### config.mk
export PLATFORM = asap7
export DESIGN_NAME = hazard_forward_unit
export DESIGN_NICKNAME = d
export VERILOG_FILES = /design/src/rtl/hazard_forward_unit.sv
export SDC_FILE = /design/constraint.sdc
export NUM_CORES = 1
export LEC_CHECK = 0
export BUFFER_PORTS_ARGS = -buffer_cell BUFx2_ASAP7_75t_R
export CORE_MARGIN = 1.5
export CORE_UTILIZATION = 45
export CORNER = BC
export CTS_CLUSTER_DIAMETER = 25
export CTS_CLUSTER_SIZE = 28
export DETAILED_ROUTE_END_ITERATION = 12
export PLACE_DENSITY = 0.71
export SYNTH_ARGS = -nofsm -noshare
export SYNTH_HDL_FRONTEND = slang
export SYNTH_SLANG_ARGS = --single-unit
export TNS_END_PERCENT = 50
### constraint.sdc
# times in ps, capacitances in fF
create_clock -name clk -period 290 [get_ports clk]
set_input_delay 58 -clock clk [delete_from_list [all_inputs] [get_ports clk]]
set_output_delay 58 -clock clk [all_outputs]
set_load 10 [all_outputs]
### src/rtl/hazard_forward_unit.sv
// hazard_forward_unit: ID-stage load-use/legacy hazard detection, registered EXE forwarding selects, and a saturating stall counter.
// Port summary:
//   clk, rst                  clock and synchronous active-high reset
//   fwd_en                    1 = forwarding mode, 0 = legacy stall-only mode
//   src_addr, src_valid       ID source registers and their read enables, NUM_SRC channels
//   wb_en_exe, mem_r_en_exe,
//   dest_exe                  producer in EXE
//   wb_en_mem, dest_mem       producer in MEM
//   mem_ready                 0 freezes the pipeline
//   flush                     taken branch squashes the ID instruction
//   hazard                    combinational stall request
//   fwd_sel                   registered per-channel EXE operand select: 00 RF, 01 MEM ALU, 10 WB
//   stall_cnt                 saturating count of non-frozen stall cycles
module hazard_forward_unit #(
  parameter int REG_AW  = 4,
  parameter int NUM_SRC = 2,
  parameter int CNT_W   = 16
) (
  input  logic                        clk,
  input  logic                        rst,
  input  logic                        fwd_en,
  input  logic [NUM_SRC*REG_AW-1:0]   src_addr,
  input  logic [NUM_SRC-1:0]          src_valid,
  input  logic                        wb_en_exe,
  input  logic                        mem_r_en_exe,
  input  logic [REG_AW-1:0]           dest_exe,
  input  logic                        wb_en_mem,
  input  logic [REG_AW-1:0]           dest_mem,
  input  logic                        mem_ready,
  input  logic                        flush,
  output logic                        hazard,
  output logic [2*NUM_SRC-1:0]        fwd_sel,
  output logic [CNT_W-1:0]            stall_cnt
);
  logic [NUM_SRC-1:0]   m_e, m_m;
  logic [2*NUM_SRC-1:0] nsel, fwd_sel_d, fwd_sel_q;
  logic [CNT_W-1:0]     stall_cnt_d, stall_cnt_q;
  for (genvar i = 0; i < NUM_SRC; i++) begin : g_ch
    assign m_e[i] = src_valid[i] & wb_en_exe & (src_addr[i*REG_AW +: REG_AW] == dest_exe);
    assign m_m[i] = src_valid[i] & wb_en_mem & (src_addr[i*REG_AW +: REG_AW] == dest_mem);
    // The EXE producer is younger, so it wins when both stages match.
    assign nsel[2*i +: 2] = !fwd_en ? 2'b00 : m_e[i] ? 2'b01 : m_m[i] ? 2'b10 : 2'b00;
  end
  // With forwarding only a load in EXE cannot be bypassed; legacy mode stalls on any match.
  assign hazard = !rst && !flush && (fwd_en ? (|m_e && mem_r_en_exe) : |(m_e | m_m));
  always_comb begin
    fwd_sel_d   = !mem_ready ? fwd_sel_q : (flush || hazard) ? '0 : nsel;
    stall_cnt_d = (hazard && mem_ready && !(&stall_cnt_q)) ? stall_cnt_q + 1'b1 : stall_cnt_q;
  end
  always_ff @(posedge clk) begin
    if (rst) begin
      fwd_sel_q   <= '0;
      stall_cnt_q <= '0;
    end else begin
      fwd_sel_q   <= fwd_sel_d;
      stall_cnt_q <= stall_cnt_d;
    end
  end
  assign fwd_sel   = fwd_sel_q;
  assign stall_cnt = stall_cnt_q;
endmodule

==> flow_metrics.py, run 1 <==
metrics = {
    "run_status": {
        "status": "complete, no violations",
    },
    "route": {
        "drt_wl_total_microns": 454,
        "drc": 0,
        "avgRoutedWirePerCell_microns": 1.62,
        "wl_m2_microns": 183,
        "vias": 1722,
        "drt_first_iter_violations": 39,
        "wl_m3_microns": 196,
        "ant_nets": 0,
        "firstDrtPassIters": 2,
        "vias_per_cell": 6.15,
        "route.m4.wl_microns": 59,
    },
    "worst_setup_path": {
        "cp-start-kind": "primary input",
        "worstSetupPathType": "primary input to primary output",
        "required_ps": 232,
        "cp_max_fo": 3,
        "endpoint_kind": "primary output",
        "cp.arrival_ps": 219,
        "ff2ff_setup_slack_ps": 42,
    },
    "synth": {
        "ys_ff_latch": 20,
        "syn-num-nets": 211,
        "synth_cell_types": 30,
        "netlist_instances": 185,
        "syn_area_sq_um": 21.4,
        "avgSynthCellArea_sq_um": 0.115,
        "ys.warnings.count": 1,
        "yosysSeqAreaShare_pct": 27.3,
    },
    "place": {
        "place.gp.congestion": 0.536,
        "portBuffers": 46,
        "dp_hpwl_microns": 377,
        "pre_cts_ws_ps": 9.23,
    },
    "timing": {
        "clock-skew-final_ps": 3.57,
        "fin_ws_ps": 13.3,
        "rsz0062_at_grt": "no",
        "fin_setup_tns_ps": 0,
        "finalCriticalPeriod_ps": 277,
        "tightest_slew_ps": 70.1,
        "whs_ps": 41.1,
        "maxSlewViolCount": 0,
        "max_slew_margin_pct": 78.1,
        "period_share_pct": 95.4,
        "hold_violations": 0,
        "max_freq_ghz": 3.61,
        "finalSetupViolCount": 0,
    },
    "clock_tree": {
        "cts_resized": 0,
        "hold_buffers": 0,
        "cts_root_buf": "BUFx2",
        "clock_latency_ps": 35,
        "cts_setup_buffers": 0,
        "clock-sinks": 20,
        "cts_htree_levels": 1,
        "cts_tree": "done",
        "path_clk_slew_ps": 28,
        "cts_buffer_depth": 2,
        "cts_buffers": 3,
    },
    "finish": {
        "nFillCells": 271,
        "synthToLayoutAreaGrowth_pct": 22.5,
        "final_cell_mix": "BUFx2 (49), INVx1 (36), DFFHQNx1 (20)",
        "antenna_cells": 0,
        "nets": 257,
        "drive_above_1_share_pct": 40.4,
        "layout_commonest_cell": "BUFx2",
        "register_area_sq_um": 5.83,
        "multi_input_area_sq_um": 13.4,
        "postLayoutCoreUtil_pct": 56.5,
    },
    "die": {
        "rows": 25,
        "die_y_microns": 9.89,
        "start_util_pct": 46.1,
        "dieArea_sq_um": 97.8,
        "ios": 47,
        "die_w_microns": 9.89,
        "coreArea_sq_um": 46.3,
    },
    "global_routing": {
        "grt_pass1_wl_microns": 738,
        "grt_max_degree": 29,
        "grt_pass1_vias": 1643,
        "grt_overflow": 0,
        "grt_usage_pct": 5.60,
    },
    "power_and_ir_drop": {
        "ir_drop_mv": 2.06,
        "p_leak_nw": 16.4,
        "p_per_area_nw_per_um2": 7500,
    },
    "flow_run": {
        "max_cap_violations": 0,
    },
    "hold_path": {
        "hold_path_class": "primary input to register",
    },
}
[power breakdown]
| part | internal, mW | switching (mW) | total [mW] |
|---|---|---|---|
| sequential | 0.103 | 0.0000563 | 0.103 |
| clock | 0.0161 | 0.0345 | 0.0506 |
| combinational | 0.0220 | 0.0204 | 0.0424 |
| total | 0.141 | 0.0549 | 0.196 |
[critical path: stages]
cell and delay, ps:
BUFx2 15, XOR2x2 22, OR5x1 40, NAND2x1 16
OA31x2 26, AND2x4 14, BUFx2 25
[cell usage after synthesis (all sizes together)]
| cell type | count | share of area, % |
|---|---|---|
| AND4 | 11 | 5.7 |
| NOR2 | 8 | 3.3 |
| AO22 | 2 | 1.2 |
| AO32 | 2 | 1.1 |
| INV | 36 | 7.4 |
| OR2 | 1 | 0.41 |
| NOR3 | 2 | 1.5 |
| AOI21 | 4 | 2.2 |
| OA21 | 3 | 1.4 |
| OA31 | 1 | 1.0 |
| OR5 | 5 | 2.7 |
| AO221 | 1 | 0.68 |
| AND2 | 6 | 2.5 |
| AO21 | 13 | 5.4 |
| XNOR2 | 6 | 4.5 |
| OA211 | 4 | 2.2 |
| NAND2 | 14 | 5.7 |
| XOR2 | 8 | 6.0 |
| AND3 | 13 | 5.3 |
| AOI22 | 2 | 1.4 |
| OR3 | 3 | 1.2 |
| OA222 | 2 | 1.6 |
| OR4 | 3 | 1.5 |
| AND5 | 7 | 3.8 |
| DFFHQN | 20 | 27 |
| BUF | 8 | 2.9 |
[flip-flops by register name, indices dropped and copies added, names as in the netlist]
register	cells
fwd_sel	4
stall_cnt	16
[metal layers]
metal	global-route usage (%)	share of wire [%]
M7	0	0
M6	0	0
M2	12.0	40
M4	3.04	13
M5	1.91	3.1
M3	10.4	43
[cell families after synthesis]
group,share of synthesized area [%]
AND/OR/NAND/NOR,33.7
buffers and inverters,10.2
AO/OA/AOI/OAI,18.2
flip-flops,27.3
XOR/XNOR,10.5
[path summary, 6_finish.rpt]
kind                            cells past startpoint         start            end
worst max-delay path                                7   dest_exe[2]         hazard
worst min-delay path                                3           rst   stall_cnt[0]
worst max register to register                      6  stall_cnt[3]  stall_cnt[14]
worst min register to register                      2    fwd_sel[3]     fwd_sel[3]
[through the flow]
stage | cell area [sq um] | total power, mW | instances
6_report | 26.2 | 0.196 | 280
3_5_place_dp | 25.9 | 0.150 | 276
4_1_cts | 26.2 | 0.198 | 280
3_3_place_gp | 25.9 | 0.150 | 276
2_1_floorplan | 21.4 | 0.135 | 185
5_1_grt | 26.2 | 0.202 | 280
[final cells by class]
class / instances / area share (%)
Clock buffer: 3 / 0.836
Clock inverter: 1 / 0.279
Inverter: 36 / 6.02
Multi-Input combinational cell: 121 / 51.2
Sequential cell: 20 / 22.3
Tap cell: 50 / 5.57
Timing Repair Buffer: 49 / 13.8
No activity file was read; power rests on OpenSTA's default activity.
==> run 2: changes to the inputs <==
REMOVE_ABC_BUFFERS = 1   (was default)
==> run 2 against run 1 <==
Compared with the run above: global-route usage about the same; utilization stayed put; sequential cell count unchanged; die area stayed put; maximum frequency is 0.22% higher; critical path type unchanged; largest power group unchanged; highest routed layer unchanged.
==> flow_metrics.py, run 2 (synthesis results as in run 1) <==
metrics = {
    "global_routing": {
        "grt_max_degree": 29,
        "grt_pass1_wl_microns": 735,
        "grt_usage_pct": 5.58,
        "grt_pass1_vias": 1771,
        "grt_overflow": 0,
    },
    "finish": {
        "register_area_sq_um": 5.83,
        "drive_above_1_share_pct": 40.4,
        "antenna_cells": 0,
        "layout_commonest_cell": "BUFx2",
        "largest_reg_flops": 16,
        "nFillCells": 263,
        "fin_area_sq_um": 26.2,
        "multi_input_area_sq_um": 13.3,
        "synthToLayoutAreaGrowth_pct": 22.5,
        "nets": 257,
        "final_cell_mix": "BUFx2 (49), INVx1 (36), DFFHQNx1 (20)",
    },
    "route": {
        "vias": 1769,
        "firstDrtPassIters": 4,
        "avgRoutedWirePerCell_microns": 1.59,
        "drt_first_iter_violations": 47,
        "drc": 0,
        "vias_per_cell": 6.32,
        "ant_nets": 0,
        "drt_wl_total_microns": 446,
    },
    "hold_path": {
        "hold_end": "stall_cnt[0]",
        "worstHoldPathCells": 3,
        "hold_start": "rst",
        "hold_path_class": "primary input to register",
    },
    "timing": {
        "maxSlewViolCount": 0,
        "tightest_slew_ps": 48.9,
        "finalCriticalPeriod_ps": 276,
        "finalSetupViolCount": 0,
        "clock-skew-final_ps": 3.77,
        "max_freq_ghz": 3.62,
        "hold_violations": 0,
        "period_share_pct": 95.2,
        "max_slew_margin_pct": 84.7,
        "fin_setup_tns_ps": 0,
        "rsz0062_at_grt": "no",
    },
    "clock_tree": {
        "clock_latency_ps": 36,
        "cts_resized": 0,
        "cts_root_buf": "BUFx2",
        "cts_setup_buffers": 0,
        "cts_tree": "done",
        "hold_buffers": 0,
        "path_clk_slew_ps": 25,
        "cts_buffer_depth": 2,
        "cts_buffers": 3,
        "clock-sinks": 20,
        "cts_htree_levels": 1,
    },
    "worst_setup_path": {
        "cp.arrival_ps": 218,
        "endpoint_kind": "primary output",
        "reg2reg_depth": 6,
        "worstSetupPathType": "primary input to primary output",
        "crit-reg2reg-capture": "stall_cnt[2]",
        "r2r-start": "stall_cnt[4]",
        "cp_max_fo": 3,
        "ff2ff_setup_slack_ps": 42,
        "required_ps": 232,
        "cp-start-kind": "primary input",
    },
    "die": {
        "coreArea_sq_um": 46.3,
        "ios": 47,
        "die_w_microns": 9.89,
        "rows": 25,
        "start_util_pct": 46.1,
        "die_y_microns": 9.89,
        "dieArea_sq_um": 97.8,
    },
    "run_status": {
        "status": "complete, no violations",
    },
    "place": {
        "portBuffers": 46,
        "place.gp.congestion": 0.520,
        "dpl_cell_area_sq_um": 25.9,
        "dp_hpwl_microns": 370,
    },
    "flow_run": {
        "max_cap_violations": 0,
    },
    "power_and_ir_drop": {
        "p_leak_nw": 16.4,
        "p_per_area_nw_per_um2": 7530,
        "ir_drop_mv": 1.94,
        "power_mw": 0.197,
    },
}
run 2: worst max-delay path, cell delays in order:
cell     delay (ps)
BUFx2            14
XOR2x2           22
OR5x1            39
NAND2x1          16
OA31x2           26
AND2x2           15
BUFx2            25
run 2: cell type report:
type                    count  share of cell area [%]
multi-input cells         121                    51.0
clock buffers               3                   0.836
clock inverters             1                   0.279
well taps                  50                    5.57
flip-flops and latches     20                    22.3
repair buffers             49                    14.0
inverters                  36                    6.02
run 2: worst max-delay path by stage:
stage | startpoint | end | slack, ps | cells past startpoint
2_1_floorplan | dest_exe[2] | hazard | 4 | 5
3_3_place_gp | dest_exe[2] | hazard | 15 | 7
3_5_place_dp | dest_exe[2] | hazard | 14 | 7
4_1_cts | dest_exe[2] | hazard | 14 | 7
5_1_grt | dest_exe[2] | hazard | 10 | 7
6_report | dest_exe[2] | hazard | 14 | 7
run 2: per-stage QoR:
stage / hold WS [ps] / cells / setup slack (ps) / util [%]
finish: 41.6 / 280 / 13.9 / 56.5
global route: 40.1 / 280 / 9.51 / 56.5
CTS: 41.2 / 280 / 13.6 / 56.5
detailed placement: 50.8 / 276 / 13.6 / 55.9
global placement: 51.1 / 276 / 15.1 / 55.9
floorplan: 48.2 / 177 / 4.01 / -
run 2: report_power, final:
| part | switching [mW] | internal, mW | total (mW) |
|---|---|---|---|
| Clock | 0.0353 | 0.0161 | 0.0514 |
| Sequential | 0.0000549 | 0.103 | 0.103 |
| Combinational | 0.0202 | 0.0221 | 0.0423 |
| Total | 0.0556 | 0.141 | 0.197 |
run 2: routing by layer:
metal | global-route usage (%) | wire length [microns]
M2 | 11.1 | 172
M3 | 11.1 | 208
M4 | 3.04 | 42
M5 | 1.87 | 23
M6 | 0 | 0
M7 | 0 | 0
==> run 3: changes to the inputs <==
==> constraint.sdc (replaced) <==
# times in ps, capacitances in fF
create_clock -name clk -period 290 [get_ports clk]
set_input_delay 29 -clock clk [delete_from_list [all_inputs] [get_ports clk]]
set_output_delay 29 -clock clk [all_outputs]
set_load 10 [all_outputs]
==> run 3 against run 2 <==
Compared with the run above: non-clock buffer count is 1 lower; utilization fell by 0.22 points; clock-buffer cell count increased by 1; sequential power about the same; sequential cell count stayed put; clock skew decreased by 0.29 ps; combinational power is 2% lower; first-iteration DRC count is 47% lower; highest routed layer unchanged; largest power group unchanged; wire length rose by 0.67%; largest cell class unchanged.
==> flow_metrics.py, run 3 (synthesis results as in run 1) <==
metrics = {
    "global_routing": {
        "grt_max_degree": 21,
        "grt_pass1_wl_microns": 724,
        "grt_overflow": 0,
        "grt_usage_pct": 5.54,
        "grt_pass1_vias": 1738,
    },
    "worst_setup_path": {
        "worstPathCellList": "OR5x1 -> OR5x1 -> OR4x1 -> AND5x1 -> NAND2x1 -> AND3x1",
        "reg2reg_depth": 6,
        "cp_slowest_cell": "OR4x1",
        "cp-start-kind": "register",
        "slowest_delay_ps": 46,
        "required_ps": 317,
        "worstSetupPathType": "register to register",
        "endpoint_kind": "register",
        "ff2ff_setup_slack_ps": 46,
        "cp_common_cell": "OR5x1",
        "cp.arrival_ps": 271,
        "r2r-start": "stall_cnt[3]",
        "crit-reg2reg-capture": "stall_cnt[6]",
        "cp_max_fo": 10,
    },
    "hold_path": {
        "hold_path_class": "primary input to register",
        "hold_end": "stall_cnt[0]",
        "worstHoldPathCells": 3,
        "hold_start": "rst",
    },
    "route": {
        "vias_per_cell": 6.30,
        "drt_first_iter_violations": 25,
        "vias": 1758,
        "firstDrtPassIters": 2,
        "drc": 0,
        "ant_nets": 0,
        "avgRoutedWirePerCell_microns": 1.61,
        "drt_wl_total_microns": 449,
    },
    "die": {
        "rows": 25,
        "dieArea_sq_um": 97.8,
        "coreArea_sq_um": 46.3,
        "ios": 47,
        "die_w_microns": 9.89,
        "die_y_microns": 9.89,
        "start_util_pct": 46.1,
    },
    "place": {
        "portBuffers": 46,
        "place.gp.congestion": 0.519,
        "dpl_cell_area_sq_um": 25.7,
        "dp_hpwl_microns": 378,
    },
    "power_and_ir_drop": {
        "internal_power_mw": 0.147,
        "p_per_area_nw_per_um2": 7670,
        "ir_drop_mv": 2.48,
        "pwr-share-clk_pct": 27.6,
        "power_frac_comb_pct": 20.7,
        "seq_power_share_pct": 51.7,
        "p_sw_mw": 0.0529,
        "power_mw": 0.200,
        "p_leak_nw": 16.3,
        "switching_share_pct": 26.5,
    },
    "timing": {
        "finalSetupViolCount": 0,
        "period_share_pct": 84.1,
        "tightest_slew_ps": 99.6,
        "clock-skew-final_ps": 3.48,
        "maxSlewViolCount": 0,
        "rsz0062_at_grt": "no",
        "max_freq_ghz": 4.10,
        "hold_violations": 0,
        "whs_ps": 12.9,
        "fin_setup_tns_ps": 0,
        "max_slew_margin_pct": 68.9,
        "finalCriticalPeriod_ps": 244,
    },
    "clock_tree": {
        "clock-sinks": 20,
        "path_clk_slew_ps": 24,
        "cts_tree": "done",
        "hold_buffers": 0,
        "cts_buffers": 3,
        "clock_latency_ps": 35,
        "cts_setup_buffers": 0,
        "cts_htree_levels": 1,
        "cts_buffer_depth": 2,
        "cts_root_buf": "BUFx2",
        "cts_resized": 0,
    },
    "finish": {
        "nFillCells": 271,
        "synthToLayoutAreaGrowth_pct": 22.0,
        "fin_area_sq_um": 26.1,
        "layout_commonest_cell": "BUFx2",
        "final_cell_mix": "BUFx2 (49), INVx1 (36), DFFHQNx1 (20)",
        "drive_above_1_share_pct": 40.2,
        "largest_reg_flops": 16,
        "antenna_cells": 0,
        "nets": 256,
    },
    "run_status": {
        "status": "complete, no violations",
    },
    "flow_run": {
        "max_cap_violations": 0,
    },
}
-- run 3: cell count changes in the layout (fill, tap and decap cells not counted) --
cell / delta
INVx3: -1
BUFx6f: -1
BUFx4f: +1
-- run 3: stage by stage --
step	worst slack (ps)	utilization (%)	instances
global placement	47.4	55.6	275
finish	46.1	56.3	279
CTS	46.4	56.3	279
floorplan	54.6	-	177
global route	38.1	56.3	279
detailed placement	45.2	55.6	275
-- run 3: layer usage --
metal	track usage, %	routed length, microns	part of all wire, %
M2	11.0	168	37
M3	10.9	212	47
M4	2.96	41	9.1
M5	2.21	27	6.0
M6	0	0	0
M7	0	0	0
-- run 3: how the worst max path moves through the flow --
stage                 start  cells after the start  slack (ps)           end
6_report       stall_cnt[3]                      6          46  stall_cnt[6]
5_1_grt        stall_cnt[3]                      6          38  stall_cnt[6]
4_1_cts        stall_cnt[3]                      6          46  stall_cnt[6]
3_5_place_dp   stall_cnt[3]                      6          45  stall_cnt[2]
3_3_place_gp   stall_cnt[3]                      6          47  stall_cnt[2]
2_1_floorplan  stall_cnt[3]                      6          55  stall_cnt[2]
-- run 3: cell type report --
| type | count | area, sq um | area share, % |
|---|---|---|---|
| multi-input cells | 121 | 13.3 | 51.2 |
| flip-flops and latches | 20 | 5.83 | 22.4 |
| inverters | 36 | 1.57 | 6.04 |
| clock buffers | 4 | 0.335 | 1.29 |
| repair buffers | 48 | 3.53 | 13.5 |
| well taps | 50 | 1.46 | 5.59 |
-- run 3: power by group through the flow --
stage                     combinational (mW)  sequential, mW  clock (mW)
after CTS                             0.0416           0.103      0.0563
after global placement                0.0414           0.108           0
final                                 0.0414           0.103      0.0552
after floorplan                       0.0253           0.108           0
after detailed placement              0.0415           0.108           0
after global routing                  0.0429           0.103      0.0593
-- run 3: worst max-delay path: cells and delay by family, from the launching register on --
kind	cells	cell delay (ps)
flops	1	45
simple gates	6	191
